File: src/rtl/mdu_iterative.sv
// Iterative MIPS32 multiply/divide unit owning HI/LO.
// Shift-add multiply and restoring divide, 32 iterations plus a fix-up cycle.
module mdu_iterative #(
  parameter int XLEN = 32
) (
  input  logic            clk,
  input  logic            rst,
  input  logic            start,
  input  logic [1:0]      md_op,
  input  logic [XLEN-1:0] a,
  input  logic [XLEN-1:0] b,
  input  logic            mthi,
  input  logic            mtlo,
  output logic            busy,
  output logic            done,
  output logic            div_by_zero,
  output logic [XLEN-1:0] hi,
  output logic [XLEN-1:0] lo
);

  typedef enum logic [1:0] {
    IDLE,
    CALC,
    FIN
  } state_t;

  state_t            state;
  logic [5:0]        cnt;
  logic              is_div;
  logic              dz;
  logic              neg_q;
  logic              neg_r;
  logic [XLEN-1:0]   a_raw;
  logic [XLEN-1:0]   opb;
  logic [XLEN-1:0]   quo;
  logic [XLEN:0]     rem;
  logic [2*XLEN-1:0] prod;
  logic [2*XLEN-1:0] mcand;

  logic              sgn;
  logic [XLEN-1:0]   mag_a;
  logic [XLEN-1:0]   mag_b;
  logic [XLEN:0]     rem_sh;
  logic [XLEN+1:0]   diff;
  logic [XLEN-1:0]   rem_lo;

  // Operand magnitudes and one restoring-divide step.
  assign sgn    = ~md_op[0];
  assign mag_a  = (sgn && a[XLEN-1]) ? (~a + 1'b1) : a;
  assign mag_b  = (sgn && b[XLEN-1]) ? (~b + 1'b1) : b;
  assign rem_sh = {rem[XLEN-1:0], quo[XLEN-1]};
  assign diff   = {1'b0, rem_sh} - {2'b00, opb};
  assign rem_lo = rem[XLEN-1:0];

  // Control FSM with registered datapath and outputs.
  always_ff @(posedge clk or posedge rst) begin
    if (rst) begin
      state       <= IDLE;
      cnt         <= '0;
      is_div      <= 1'b0;
      dz          <= 1'b0;
      neg_q       <= 1'b0;
      neg_r       <= 1'b0;
      a_raw       <= '0;
      opb         <= '0;
      quo         <= '0;
      rem         <= '0;
      prod        <= '0;
      mcand       <= '0;
      busy        <= 1'b0;
      done        <= 1'b0;
      div_by_zero <= 1'b0;
      hi          <= '0;
      lo          <= '0;
    end else begin
      done        <= 1'b0;
      div_by_zero <= 1'b0;
      unique case (state)
        IDLE: begin
          if (start) begin
            is_div <= md_op[1];
            dz     <= md_op[1] && (b == '0);
            neg_q  <= sgn & (a[XLEN-1] ^ b[XLEN-1]);
            neg_r  <= sgn & a[XLEN-1];
            a_raw  <= a;
            opb    <= mag_b;
            quo    <= mag_a;
            rem    <= '0;
            prod   <= '0;
            mcand  <= {{XLEN{1'b0}}, mag_a};
            cnt    <= '0;
            busy   <= 1'b1;
            state  <= CALC;
          end else begin
            if (mthi) hi <= a;
            if (mtlo) lo <= a;
          end
        end
        CALC: begin
          if (is_div) begin
            rem <= diff[XLEN+1] ? rem_sh : diff[XLEN:0];
            quo <= {quo[XLEN-2:0], ~diff[XLEN+1]};
          end else begin
            if (opb[0]) prod <= prod + mcand;
            mcand <= mcand << 1;
            opb   <= opb >> 1;
          end
          cnt <= cnt + 6'd1;
          if (cnt == 6'd31) state <= FIN;
        end
        FIN: begin
          busy  <= 1'b0;
          done  <= 1'b1;
          state <= IDLE;
          if (is_div) begin
            if (dz) begin
              hi          <= a_raw;
              lo          <= '1;
              div_by_zero <= 1'b1;
            end else begin
              lo <= neg_q ? (~quo + 1'b1) : quo;
              hi <= neg_r ? (~rem_lo + 1'b1) : rem_lo;
            end
          end else begin
            {hi, lo} <= neg_q ? (~prod + 1'b1) : prod;
          end
        end
        default: state <= IDLE;
      endcase
    end
  end

endmodule

File: config.mk
export PLATFORM = ihp-sg13g2
export DESIGN_NAME = mdu_iterative
export DESIGN_NICKNAME = d
export VERILOG_FILES = /design/src/rtl/mdu_iterative.sv
export SDC_FILE = /design/constraint.sdc
export NUM_CORES = 1
export LEC_CHECK = 0
export BUFFER_PORTS_ARGS = -buffer_cell sg13g2_buf_2
export CAP_MARGIN = 5
export CORE_MARGIN = 25
export CORE_UTILIZATION = 60
export DETAILED_ROUTE_END_ITERATION = 7
export PLACE_DENSITY = 0.86
export SLEW_MARGIN = 20
export SYNTH_ARGS = -nofsm -noshare
export SYNTH_HDL_FRONTEND = slang
export SYNTH_SLANG_ARGS = --single-unit
File: constraint.sdc
create_clock -name clk -period 10.8 [get_ports clk]
set_input_delay 1.62 -clock clk [delete_from_list [all_inputs] [get_ports clk]]
set_output_delay 1.62 -clock clk [all_outputs]
set_load 0.05 [all_outputs]
File: ihp-sg13g2_excerpts/config.mk
# From ihp-sg13g2/config.mk (excerpt)
# The design's config.mk overrides what is set with ?=.
export DONT_USE_CELLS += \
sg13g2_lgcp_1 \
sg13g2_sighold \
sg13g2_slgcp_1 \
sg13g2_dfrbp_2
export CORE_MARGIN ?= 17.5
export PLACE_DENSITY ?= 0.65
export MIN_ROUTING_LAYER    ?= Metal2
export MAX_ROUTING_LAYER    ?= Metal5
File: ihp-sg13g2_excerpts/tech.lef
# From ihp-sg13g2/lef/sg13g2_tech.lef (excerpt)
LAYER Metal2
  TYPE ROUTING ;
  DIRECTION VERTICAL ;
  PITCH 0.48 ;
  WIDTH 0.20 ;
END Metal2
LAYER Metal3
  TYPE ROUTING ;
  DIRECTION HORIZONTAL ;
  PITCH 0.42 ;
  WIDTH 0.20 ;
END Metal3
LAYER Metal4
  TYPE ROUTING ;
  DIRECTION VERTICAL ;
  PITCH 0.48 ;
  WIDTH 0.20 ;
END Metal4
LAYER Metal5
  TYPE ROUTING ;
  DIRECTION HORIZONTAL ;
  PITCH 0.42 ;
  WIDTH 0.20 ;
END Metal5
# From ihp-sg13g2/lef/sg13g2_stdcell.lef (excerpt)
SITE CoreSite
  CLASS CORE ;
  SIZE 0.48 BY 3.78 ;
END CoreSite
File: ihp-sg13g2_excerpts/setRC.tcl
# From ihp-sg13g2/setRC.tcl (excerpt)
# kohm/um and pF/um, for estimates until the routed wires are extracted.
set_layer_rc -layer Metal2 -resistance 2.53519E-03 -capacitance 1.69121E-04
set_layer_rc -layer Metal3 -resistance 1.54329E-03 -capacitance 1.82832E-04
set_layer_rc -layer Metal4 -resistance 6.31424E-04 -capacitance 1.66454E-04
set_layer_rc -layer Metal5 -resistance 6.84051E-04 -capacitance 8.57431E-05
set_wire_rc -signal -resistance 2.07259E-03 -capacitance 1.73072E-04
set_wire_rc -clock -resistance 2.48603E-03 -capacitance 1.44812E-04
File: ihp-sg13g2_excerpts/cells.lib
/* Excerpt of the cell library that the flow read, with its values unchanged. Cells: for some kinds
   of gate, the type with the most instances after synthesis of the first run. It also covers part
   of the worst setup path after synthesis of the first run. Delay tables are given for some arcs of
   that path, cut to the rows and columns near its slews and loads. The other tables are samples,
   cut to their first index points. Other cells, attributes and tables are omitted. */
/* ihp-sg13g2/lib/sg13g2_stdcell_typ_1p20V_25C.lib */
library (sg13g2_stdcell_typ_1p20V_25C) {
  delay_model : table_lookup;
  capacitive_load_unit (1,pf);
  leakage_power_unit : "1pW";
  time_unit : "1ns";
  voltage_unit : "1V";
  input_threshold_pct_fall : 50;
  input_threshold_pct_rise : 50;
  nom_temperature : 25;
  nom_voltage : 1.2;
  output_threshold_pct_fall : 50;
  output_threshold_pct_rise : 50;
  slew_lower_threshold_pct_fall : 20;
  slew_lower_threshold_pct_rise : 20;
  slew_upper_threshold_pct_fall : 80;
  slew_upper_threshold_pct_rise : 80;
  operating_conditions (sg13g2_stdcell_typ_1p20V_25C) {
    process : 1;
    temperature : 25;
    voltage : 1.2;
  }
  power_lut_template (POWER_7x7ds1) {
    variable_1 : input_transition_time;
    variable_2 : total_output_net_capacitance;
  }
  lu_table_template (TIMING_DELAY_7x7ds1) {
    variable_1 : input_net_transition;
    variable_2 : total_output_net_capacitance;
  }
  cell (sg13g2_buf_1) {
    area : 7.2576;
    cell_leakage_power : 110.317;
    pin (X) {
      direction : "output";
      function : "A";
      timing () {
        related_pin : "A";
        timing_sense : positive_unate;
        timing_type : combinational;
        cell_fall (TIMING_DELAY_7x7ds1) {
          index_1 ("0.0186, 0.0966, 0.174");
          index_2 ("0.001, 0.0234");
          values ( \
            "0.0526983, 0.107891", \
            "0.0854813, 0.142136", \
            "0.105421, 0.163464" \
          );
        }
      }
    }
    pin (A) {
      direction : "input";
      capacitance : 0.00226339;
    }
  }
  cell (sg13g2_nand2_1) {
    area : 7.2576;
    cell_leakage_power : 81.2456;
    pin (Y) {
      direction : "output";
      function : "!(A*B)";
      internal_power () {
        related_pin : "B";
        rise_power (POWER_7x7ds1) {
          index_1 ("0.0186, 0.0966");
          index_2 ("0.001, 0.0234, 0.039");
          values ( \
            "0.00191815, 0.00206323, 0.00203896", \
            "0.00176814, 0.00192937, 0.00193448" \
          );
        }
      }
    }
    pin (A) {
      direction : "input";
      capacitance : 0.00288593;
    }
    pin (B) {
      direction : "input";
      capacitance : 0.00297812;
    }
  }
  cell (sg13g2_nand3_1) {
    area : 9.072;
    pin (Y) {
      direction : "output";
      function : "!(A*B*C)";
      timing () {
        related_pin : "C";
        timing_sense : negative_unate;
        timing_type : combinational;
        cell_fall (TIMING_DELAY_7x7ds1) {
          index_1 ("0.0186, 0.0966, 0.174");
          index_2 ("0.001, 0.0234");
          values ( \
            "0.0571511, 0.192513", \
            "0.0828929, 0.223763", \
            "0.099889, 0.250183" \
          );
        }
      }
    }
    pin (A) {
      direction : "input";
      capacitance : 0.00287977;
    }
    pin (B) {
      direction : "input";
      capacitance : 0.00300949;
    }
    pin (C) {
      direction : "input";
      capacitance : 0.00297917;
    }
  }
  cell (sg13g2_nor2b_2) {
    area : 12.7008;
    pin (Y) {
      direction : "output";
      function : "!(A+!B_N)";
      timing () {
        related_pin : "B_N";
        timing_sense : positive_unate;
        timing_type : combinational;
        cell_rise (TIMING_DELAY_7x7ds1) {
          index_1 ("0.0186, 0.0966");
          index_2 ("0.001, 0.0468");
          values ( \
            "0.0785573, 0.213982", \
            "0.116584, 0.252127" \
          );
        }
      }
    }
    pin (A) {
      direction : "input";
      capacitance : 0.00567165;
    }
    pin (B_N) {
      direction : "input";
      capacitance : 0.00268047;
    }
  }
  cell (sg13g2_o21ai_1) {
    area : 9.072;
    cell_leakage_power : 126.64;
    pin (Y) {
      direction : "output";
      function : "!((A1+A2)*B1)";
      timing () {
        related_pin : "A2";
        timing_sense : negative_unate;
        timing_type : combinational;
        cell_rise (TIMING_DELAY_7x7ds1) {
          index_1 ("0.0186, 0.0966");
          index_2 ("0.001, 0.0234");
          values ( \
            "0.0584838, 0.216364", \
            "0.0878974, 0.251992" \
          );
        }
      }
      internal_power () {
        related_pin : "B1";
        rise_power (POWER_7x7ds1) {
          index_1 ("0.0186, 0.0966, 0.174");
          index_2 ("0.001, 0.0234");
          values ( \
            "0.00172614, 0.00224959", \
            "0.00156982, 0.00200902", \
            "0.00172095, 0.00186158" \
          );
        }
      }
    }
    pin (A1) {
      direction : "input";
      capacitance : 0.00337155;
    }
    pin (A2) {
      direction : "input";
      capacitance : 0.0033406;
    }
    pin (B1) {
      direction : "input";
      capacitance : 0.00320963;
    }
  }
  cell (sg13g2_or3_1) {
    area : 12.7008;
    pin (X) {
      direction : "output";
      function : "(A+B+C)";
      timing () {
        related_pin : "C";
        timing_sense : positive_unate;
        timing_type : combinational;
        cell_fall (TIMING_DELAY_7x7ds1) {
          index_1 ("0.0966, 0.174, 0.3294");
          index_2 ("0.001, 0.0234");
          values ( \
            "0.141305, 0.216676", \
            "0.164365, 0.241043", \
            "0.199386, 0.278259" \
          );
        }
      }
    }
    pin (A) {
      direction : "input";
      capacitance : 0.00259423;
    }
    pin (B) {
      direction : "input";
      capacitance : 0.00252763;
    }
    pin (C) {
      direction : "input";
      capacitance : 0.00240308;
    }
  }
}
# Use of the excerpt's cells after synthesis of the first run
# cell count area_um2
set synth_cell_usage {}
lappend synth_cell_usage {o21ai_1 514 4663.0}
lappend synth_cell_usage {nand2_1 450 3265.9}
lappend synth_cell_usage {buf_1 399 2895.8}
lappend synth_cell_usage {nand3_1 93 843.7}
lappend synth_cell_usage {or3_1 25 317.5}
lappend synth_cell_usage {nor2b_2 2 25.4}
lappend synth_cell_usage {{other types (30)} 2060 34471.1}
lappend synth_cell_usage {total 3543 46482.4}

# Slew, load and delay along the worst setup path after synthesis of the first run
# OpenSTA, ideal clock, no wires.
dict set report synth_launch {
  path_kind {input to register}
  input_arrival_ns 1.6200
}
# cell arc edge_in_out in_slew_ns output_load_pF arc_delay_ns
set synth_path_arcs {}
lappend synth_path_arcs {buf_2 {A to X} {fall to fall} 0.0000 0.0143 0.0702}
lappend synth_path_arcs {or4_1 {B to X} {fall to fall} 0.0345 0.0036 0.1966}
lappend synth_path_arcs {buf_4 {A to X} {fall to fall} 0.0438 0.0110 0.0816}
lappend synth_path_arcs {nor4_2 {D to Y} {fall to rise} 0.0246 0.0092 0.1139}
lappend synth_path_arcs {nand4_1 {D to Y} {rise to fall} 0.1380 0.0071 0.1688}
lappend synth_path_arcs {or4_1 {C to X} {fall to fall} 0.1200 0.0022 0.2031}
lappend synth_path_arcs {buf_1 {A to X} {fall to fall} 0.0403 0.0141 0.0944}
lappend synth_path_arcs {nor4_2 {C to Y} {fall to rise} 0.0531 0.0092 0.1515}
lappend synth_path_arcs {nand4_1 {D to Y} {rise to fall} 0.1409 0.0083 0.1792}
lappend synth_path_arcs {or3_1 {C to X} {fall to fall} 0.1321 0.0083 0.1767}
lappend synth_path_arcs {nor2_2 {B to Y} {fall to rise} 0.0515 0.0092 0.0668}
lappend synth_path_arcs {nand3_1 {C to Y} {rise to fall} 0.0609 0.0114 0.1354}
lappend synth_path_arcs {nor3_2 {C to Y} {fall to rise} 0.1180 0.0053 0.0939}
lappend synth_path_arcs {nor2b_1 {B_N to Y} {rise to rise} 0.0846 0.0053 0.1255}
lappend synth_path_arcs {nor2b_1 {B_N to Y} {rise to rise} 0.0628 0.0057 0.1186}
lappend synth_path_arcs {nor2b_2 {B_N to Y} {rise to rise} 0.0661 0.0066 0.1184}
lappend synth_path_arcs {nand3b_1 {C to Y} {rise to fall} 0.0470 0.0032 0.0826}
lappend synth_path_arcs {o21ai_1 {A2 to Y} {fall to rise} 0.0555 0.0014 0.0754}
dict set report synth_capture {
  arrival_ns 3.8725
  required_time_ns 10.6723
  slack_ns 6.7999
}

==> results.toml, run 1 <==
[outcome]
outcome = "finished, final reports clean"

[route]
initialDrtViolationCount = 2383
via_count = 25127
routed_wirelength_microns = 106000
drc = 0
routedWlPerCell_microns = 29.5
antenna_left = 0
drtPass1Iterations = 5
vias_per_cell = 7.01

[floorplanning]
start_util_pct = 60.7
pin_count = 138
die_h_microns = 328
fp-row-count = 73
n_tap_cell = 0
dieArea_sq_um = 108000
core_sq_um = 76600
die_w_microns = 328

[layout]
diodes = 0
drive_gt1_share_pct = 6.05
fill_cells = 3918
syn_to_final_growth_pct = 4.93
post-route-util_pct = 63.7
fin_cells = 3585
layout.nets = 3651

[global_route]
grt_pass1_wl_microns = 161000
use_metal4_pct = 0.929
first_global_vias = 23686
antenna_found_initial = 0
grt_util_metal2_pct = 30.3
grt_usage_pct = 12.4
top_usage_layer = "Metal2"
grt_overflow = 0
grt_max_degree = 9
use_metal3_pct = 19.3

[critical_path]
r2r.worst_path.cells = 19
cpPeakStageDelay_ns = 0.39
critPathTopFamily = "compound AO/OA/AOI/OAI gates"
required_ns = 10.94
crit_fanout = 8
worstPathBufferInverterCount = 4
crit_arrival_ns = 4.37
r2r_start = "opb[0]"
r2r-end = "rem[2]"
start_kind = "flip-flop"
cp_slowest_cell = "o21ai_1"
crit_chain = "nor2b_2, o21ai_1, a221oi_1, nand3_1, nand3_1, nand4_1, o21ai_1, o21ai_1, o21ai_1, a221oi_1, nor3_1, nor4_2, a221oi_1, buf_1, buf_1, buf_1, buf_1, or4_1, nand4_1"
critPathKind = "flip-flop to flip-flop"
worst-path-stages = 19
reg2reg_slack_ns = 6.57
crit_end = "rem[2]"
critical_path.endpoint_type = "flip-flop"
crit_start = "opb[0]"

[timing]
rsz0062_at_grt = "false"
hold_viol = 0
fin_crit_ns = 4.23
drv_fanout = 0
setup-tns-final_ns = 0
worst_pin_slew_ns = 0.745
slew_headroom_pct = 70.3
finClkSkew_ns = 0.0110
holdWs_ns = 0.281
fmax_mhz = 237
slew_violations = 0
period_share_pct = 39.1
final-setup-viol-count = 0

[logic_synthesis]
ys_seq_elements = 335
ys.warnings.count = 1
mappedNetlistArea_sq_um = 46500
syn_inst = 3543
syn_avg_cell_area_sq_um = 13.1
yosysSeqAreaShare_pct = 35.3
synthesis.nets = 3614
synth_cell_type_count = 36

[clock_tree]
clk_path_buf_depth = 3
cts_sinks = 335
cts_setup_buffers = 0
insertion_delay_ns = 0.28
ctsResizeCount = 0
path_clk_slew_ns = 0.02
ctsHoldBuffers = 0
cts-root-buf = "buf_16"
cts_tree = "done"
cts.htree.levels = 3
cts_buffers = 51

[placement]
place_congestion = 0.569
post-dp-hpwl_microns = 81900
io_buffers = 137
dp.cells = 3527

[run]
cap_violations = 0

[pwr]
fin_total_pwr_mw = 6.59
power_density_nw_per_um2 = 135
vdd_ir_drop_max_mv = 2.45
p_leak_nw = 2010

[worst_hold_path]
hp-class = "flip-flop to flip-flop"
[per-layer routing]
metal / wire length, microns / part of all wire, %
Metal5: 804 / 0.76
Metal4: 8680 / 8.2
Metal3: 46200 / 44
Metal2: 50200 / 47
[tightest hold or removal path: cells and delay by family, from the launching register on]
kind / cells / cell delay (ns)
AOI/OAI and AO/OA: 1 / 0.04
DFF: 1 / 0.17
and+or+nand+nor: 1 / 0.04
[worst min-delay path by stage]
stage                     startpoint        to  slack [ns]  depth (start not counted)
after detailed placement    prod[48]  prod[48]        0.27                          2
after CTS                   prod[48]  prod[48]        0.28                          2
after global routing          lo[27]    lo[27]        0.30                          2
after floorplan             a_raw[9]  a_raw[9]        0.26                          2
final                       prod[48]  prod[48]        0.28                          2
after global placement      prod[48]  prod[48]        0.27                          2
[logic make-up (layout without fill, tap and decap cells)]
group	count (synthesis)	after routing	synth area share (%)
buffers and inverters	667	709	10.6
flip-flops	335	335	35.3
AO/OA/AOI/OAI	954	954	20.2
AND/OR/NAND/NOR	1273	1273	23.8
multiplexers	32	32	1.25
XOR/XNOR	282	282	8.81
[metrics by stage]
stage	setup WS (ns)	instance area, sq um
5_1_grt	6.13	48800
6_report	6.57	48800
4_1_cts	6.67	48800
3_3_place_gp	6.45	46200
3_5_place_dp	6.38	46200
2_1_floorplan	3.33	46500
[cell type report]
type | count | area, sq um | share of cell area (%)
repair buffers | 466 | 3630 | 7.44
flip-flops and latches | 335 | 16400 | 33.6
inverters | 185 | 1010 | 2.06
clock buffers | 57 | 2590 | 5.30
multi-input cells | 2541 | 25100 | 51.5
clock inverters | 1 | 5.44 | 0.0112
[sequential cells by signal (all words and copies together) (netlist names)]
name	flops
lo	32
done	1
neg_q	1
a_raw	32
busy	1
prod	64
is_div	1
hi	32
rem	32
dz	1
cnt	6
mcand	64
quo	32
state	2
opb	32
div_by_zero	1
neg_r	1
[layout by cell type, fill, tap and decap left out, types with 16 or more instances in the layout]
cell      instances
inv_1           186
a22oi_1         114
dfrbpq_1        335
a221oi_1         57
mux2_1           32
nor2_1          261
nand2_1         450
buf_1           329
nand2b_1         71
or3_1            25
nand3_1          93
and3_1           16
o21ai_1         514
nand4_1          34
nor3_1           84
buf_2           137
and2_1           40
xnor2_1         187
nor2b_1          41
xor2_1           95
or4_1            43
nand3b_1         25
a21oi_1         207
nor4_1           24
buf_16           57
a21o_1           62
or2_1            39
[power by group]
part           switching (mW)  internal (mW)
combinational            1.69          0.960
sequential              0.387           2.39
clock                   0.398          0.767
[synth_stat cells]
| master | count | share of area, % |
|---|---|---|
| nor2_2 | 1 | 0.023 |
| nand2_2 | 1 | 0.023 |
| nor2b_2 | 2 | 0.055 |
| buf_1 | 399 | 6.2 |
| o21ai_1 | 514 | 10 |
| nor4_1 | 24 | 0.56 |
| nand2_1 | 450 | 7.0 |
| or3_1 | 25 | 0.68 |
| xor2_1 | 95 | 3.0 |
| or2_1 | 39 | 0.76 |
| buf_4 | 22 | 0.69 |
| nand4_1 | 34 | 0.80 |
| nand2b_1 | 71 | 1.4 |
| nor2b_1 | 41 | 0.80 |
| nor2_1 | 261 | 4.1 |
| xnor2_1 | 187 | 5.8 |
| and4_1 | 4 | 0.12 |
| nand3_1 | 93 | 1.8 |
| a22oi_1 | 114 | 2.7 |
| a21o_1 | 62 | 1.7 |
| and3_1 | 16 | 0.44 |
| and2_1 | 40 | 0.78 |
| a221oi_1 | 57 | 1.8 |
| nor3_2 | 5 | 0.18 |
| dfrbpq_1 | 335 | 35 |
| nor4_2 | 12 | 0.56 |
| nor3_1 | 84 | 1.6 |
| or4_1 | 43 | 1.3 |
| buf_2 | 50 | 0.98 |
| inv_1 | 185 | 2.2 |
| mux2_1 | 32 | 1.2 |
| nand2b_2 | 1 | 0.031 |
| a21oi_1 | 207 | 4.0 |
| buf_8 | 11 | 0.56 |
| nand3b_1 | 25 | 0.68 |
| or3_2 | 1 | 0.031 |
(Power assumes the default switching activity.)
==> inputs of run 2 (changes only) <==
- CORE_UTILIZATION: 60 -> 57
- PLACE_DENSITY: 0.86 -> 0.85
- clock period: 10.8 -> 3.5 ns (I/O delays scaled with it)
==> results.toml, run 2 (same netlist as run 1, synthesis figures left out) <==
[outcome]
outcome = "finished, final reports clean"

[route]
initialDrtViolationCount = 1941
wl_metal2_microns = 50500
drc = 0
routed_wirelength_microns = 106000
top_layer_used = "Metal5"
via_count = 24940
routedWlPerCell_microns = 29.3
metal4WireLength_microns = 8360
dr_wl_metal3_microns = 46600
vias_per_cell = 6.91
drtPass1Iterations = 5
antenna_left = 0

[global_route]
grt_overflow = 0
grt_pass1_wl_microns = 161000
antenna_found_initial = 0
grt_usage_pct = 11.9
first_global_vias = 23189
grt_max_degree = 9

[worst_hold_path]
holdPathEnd = "hi[3]"
hp-start = "hi[3]"
hp-class = "flip-flop to flip-flop"
min_delay_path_depth = 2

[critical_path]
reg2reg_slack_ns = 0.26
r2r.worst_path.cells = 15
critical_path.endpoint_type = "flip-flop"
cp_slowest_cell = "a221oi_1"
critPathKind = "flip-flop to flip-flop"
crit_arrival_ns = 3.39
critPathTopFamily = "compound AO/OA/AOI/OAI gates"
required_ns = 3.66
r2r_start = "prod[1]"
start_kind = "flip-flop"
crit_fanout = 8
worstPathBufferInverterCount = 0
r2r-end = "prod[60]"
cpPeakStageDelay_ns = 0.39
crit_path_frequent_cell = "a221oi_1"
crit_chain = "or2_1, a221oi_1, o21ai_1, a221oi_1, nor4_1, a21o_1, a221oi_1, o21ai_1, a221oi_1, a221oi_1, or3_1, a221oi_1, or3_2, nand4_1, nand3_1"

[timing]
finClkSkew_ns = 0.00947
slew_headroom_pct = 73.3
period_share_pct = 92.5
drv_fanout = 0
slew_violations = 0
fmax_mhz = 309
hold_viol = 0
worst_pin_slew_ns = 0.668
final-setup-viol-count = 0
fin_ws_ns = 0.264
fin_crit_ns = 3.24

[layout]
reg.largest.list = "mcand x64, prod x64"
drive_gt1_share_pct = 6.32
multiInputGateArea_sq_um = 25200
final_cell_mix = "514 x o21ai_1, 450 x nand2_1, 345 x buf_1"
final_common_cell = "o21ai_1"
syn_to_final_growth_pct = 5.43
fill_cells = 4226
layout.nets = 3675
seqCellArea_sq_um = 16400
diodes = 0

[clock_tree]
path_clk_slew_ns = 0.02
cts_sinks = 335
cts_buffers = 51
cts_tree = "done"
cts-root-buf = "buf_16"
cts.htree.levels = 3
clk_path_buf_depth = 3
ctsHoldBuffers = 0
insertion_delay_ns = 0.28

[floorplanning]
die_w_microns = 336
pin_count = 138
n_tap_cell = 0
fp-row-count = 75
start_util_pct = 57.5
die_h_microns = 336
dieArea_sq_um = 113000
core_sq_um = 80800

[placement]
post-dp-hpwl_microns = 82900
place_congestion = 0.554
io_buffers = 137
pre_cts_ws_ns = 0.205

[pwr]
fin_total_pwr_mw = 20.4
p_leak_nw = 2270
power_density_nw_per_um2 = 416
vdd_ir_drop_max_mv = 17.5

[run]
cap_violations = 0
-- run 2: layout make-up --
class	count	share of cell area (%)
Clock inverter	1	0.0111
Sequential cell	335	33.5
Multi-Input combinational cell	2541	51.3
Inverter	185	2.07
Timing Repair Buffer	490	7.83
Clock buffer	57	5.28
-- run 2: tightest hold or removal path, cell delays in order, from the launching register on --
cell and delay (ns):
dfrbpq_1 0.17, nand2_1 0.03, o21ai_1 0.04
-- run 2: worst max path at each step --
stage                          end  depth (start not counted)  slack, ns  startpoint
after floorplan                 dz                         18       0.59        b[1]
after global placement          dz                         16       0.21        b[0]
after detailed placement        dz                         16       0.20        b[0]
after CTS                  rem[20]                         19       0.17     quo[31]
after global routing       rem[20]                         21      -0.05     quo[31]
final                     prod[60]                         15       0.26     prod[1]
-- run 2: layer usage --
layer / vias up / track usage (%)
Metal5: - / 0
Metal4: 18 / 0.480
Metal3: 1220 / 18.8
Metal2: 11475 / 29.4
Metal1: 12227 / -
-- run 2: through the flow --
stage	TNS [ns]	utilization, %	cell area (sq um)	hold WS, ns	instances
finish	0	60.6	49000	0.279	3609
global route	-0.155	60.6	49000	0.292	3609
CTS	0	60.6	49000	0.283	3605
detailed placement	0	57.4	46400	0.277	3547
global placement	0	57.4	46400	0.272	3546
floorplan	0	-	46500	0.260	3543
-- run 2: power breakdown --
part / internal, mW / total (mW) / switching [mW]
registers: 7.38 / 8.57 / 1.19
logic: 3.02 / 8.20 / 5.19
clock network: 2.37 / 3.60 / 1.23
-- run 2: timing repair --
item / CTS / global route
hold endpoints to repair: 0 / 0
setup buffers: 0 / 4
resized for setup: 0 / 2
setup endpoints to repair: 0 / 19
==> inputs of run 3 (changes only) <==
- CELL_PAD_IN_SITES_DETAIL_PLACEMENT: unset -> 1
- CELL_PAD_IN_SITES_GLOBAL_PLACEMENT: unset -> 1
- CORE_MARGIN: 25 -> 20
- CORE_UTILIZATION: 57 -> 44
==> results.toml, run 3 (same netlist as run 1, synthesis figures left out) <==
[timing]
slew_headroom_pct = 66.9
holdWs_ns = 0.281
hold_viol = 0
fmax_mhz = 307
slew_violations = 0
drv_fanout = 0
period_share_pct = 93.1
final-setup-viol-count = 0
fin_crit_ns = 3.26
worst_pin_slew_ns = 0.829
finClkSkew_ns = 0.0103

[critical_path]
crit_path_frequent_cell = "a221oi_1"
crit_chain = "or2_1, a221oi_1, o21ai_1, a221oi_1, nor4_1, buf_1, a21o_1, a221oi_1, o21ai_1, a221oi_1, a221oi_1, buf_2, nor3_2, a221oi_1, nor3_1, mux2_1, a21o_1"
cpPeakStageDelay_ns = 0.37
required_ns = 3.68
crit_fanout = 8
worstPathBufferInverterCount = 2
critPathTopFamily = "compound AO/OA/AOI/OAI gates"
crit_arrival_ns = 3.43
critPathKind = "flip-flop to flip-flop"
start_kind = "flip-flop"
cp_slowest_cell = "a221oi_1"
critical_path.endpoint_type = "flip-flop"

[floorplanning]
core_sq_um = 104000
start_util_pct = 44.6
pin_count = 138
die_w_microns = 365
n_tap_cell = 0
die_h_microns = 365
dieArea_sq_um = 133000
fp-row-count = 85

[clock_tree]
cts_buffers = 51
cts_tree = "done"
clk_path_buf_depth = 3
cts.htree.levels = 3
insertion_delay_ns = 0.29
cts_sinks = 335
path_clk_slew_ns = 0.03
ctsResizeCount = 0
cts-root-buf = "buf_16"

[route]
initialDrtViolationCount = 1684
vias_per_cell = 6.88
routed_wirelength_microns = 122000
drtPass1Iterations = 5
via_count = 24867
antenna_left = 0
drc = 0
routedWlPerCell_microns = 33.8

[pwr]
power_density_nw_per_um2 = 424
fin_total_pwr_mw = 20.8
p_leak_nw = 3310
vdd_ir_drop_max_mv = 9.92

[placement]
dp.cells = 3551
post-dp-hpwl_microns = 97300
place_congestion = 0.545
placed_area_sq_um = 46400
io_buffers = 137

[layout]
fin_cells = 3615
post-route-util_pct = 47.0
finalInstanceArea_sq_um = 49000
reg.largest.list = "mcand x64, prod x64"
syn_to_final_growth_pct = 5.50
final_cell_mix = "514 x o21ai_1, 450 x nand2_1, 344 x buf_1"
drive_gt1_share_pct = 6.45
layout.nets = 3681
diodes = 0
final_common_cell = "o21ai_1"

[global_route]
antenna_found_initial = 0
grt_overflow = 0
first_global_vias = 24829
grt_pass1_wl_microns = 184000
grt_usage_pct = 11.7
grt_max_degree = 9

[outcome]
outcome = "finished, final reports clean"

[run]
cap_violations = 0

[worst_hold_path]
hp-class = "flip-flop to flip-flop"
run 3: changes by cell type in the layout (fill, tap and decap cells not counted), sizes merged:
cell,change
buf,+6
run 3: power breakdown:
part / switching, mW / total (mW) / internal (mW)
clock: 1.26 / 3.63 / 2.37
combinational: 5.52 / 8.53 / 3.01
sequential: 1.24 / 8.61 / 7.38
total: 8.01 / 20.8 / 12.8
run 3: metrics by stage:
step / worst slack, ns / TNS (ns)
finish: 0.243 / 0
global route: -0.00399 / -0.00775
CTS: 0.162 / 0
detailed placement: 0.123 / 0
global placement: 0.198 / 0
floorplan: 0.595 / 0
run 3: layer usage:
layer / track usage, % / vias to the layer above / wire length [microns]
Metal3: 18.6 / 836 / 53900
Metal1: - / 12254 / -
Metal2: 28.4 / 11745 / 61200
Metal5: 0.356 / - / 1070
Metal4: 0.610 / 32 / 6200
run 3: what timing repair did:
action | 4_1_cts | 5_1_grt
endpoints found under the hold margin | 0 | 0
hold buffers | 0 | 0
setup endpoints to repair | 0 | 24
setup buffers | 0 | 6
run 3: final cells by class:
type,instances,area (sq um)
fillers,7562,55200
multi-input cells,2541,25100
flip-flops and latches,335,16400
repair buffers,496,3890
clock buffers,57,2590
inverters,185,1010
clock inverters,1,5.44
run 3: final timing paths:
| check | from | endpoint | slack, ns | depth (start not counted) |
|---|---|---|---|---|
| worst max-delay path | prod[1] | prod[63] | 0.24 | 17 |
| worst min-delay path | lo[26] | lo[26] | 0.28 | 2 |
| worst max register to register | prod[1] | prod[63] | 0.24 | 17 |
| worst min register to register | lo[26] | lo[26] | 0.28 | 2 |
| max in group asynchronous | rst | hi[22] | 1.88 | 7 |
| min in group asynchronous | rst | opb[5] | 0.51 | 2 |
run 3: tightest hold or removal path, stage by stage (launching register included):
cell and delay [ns]:
dfrbpq_1 0.17, nand2_1 0.04, o21ai_1 0.04
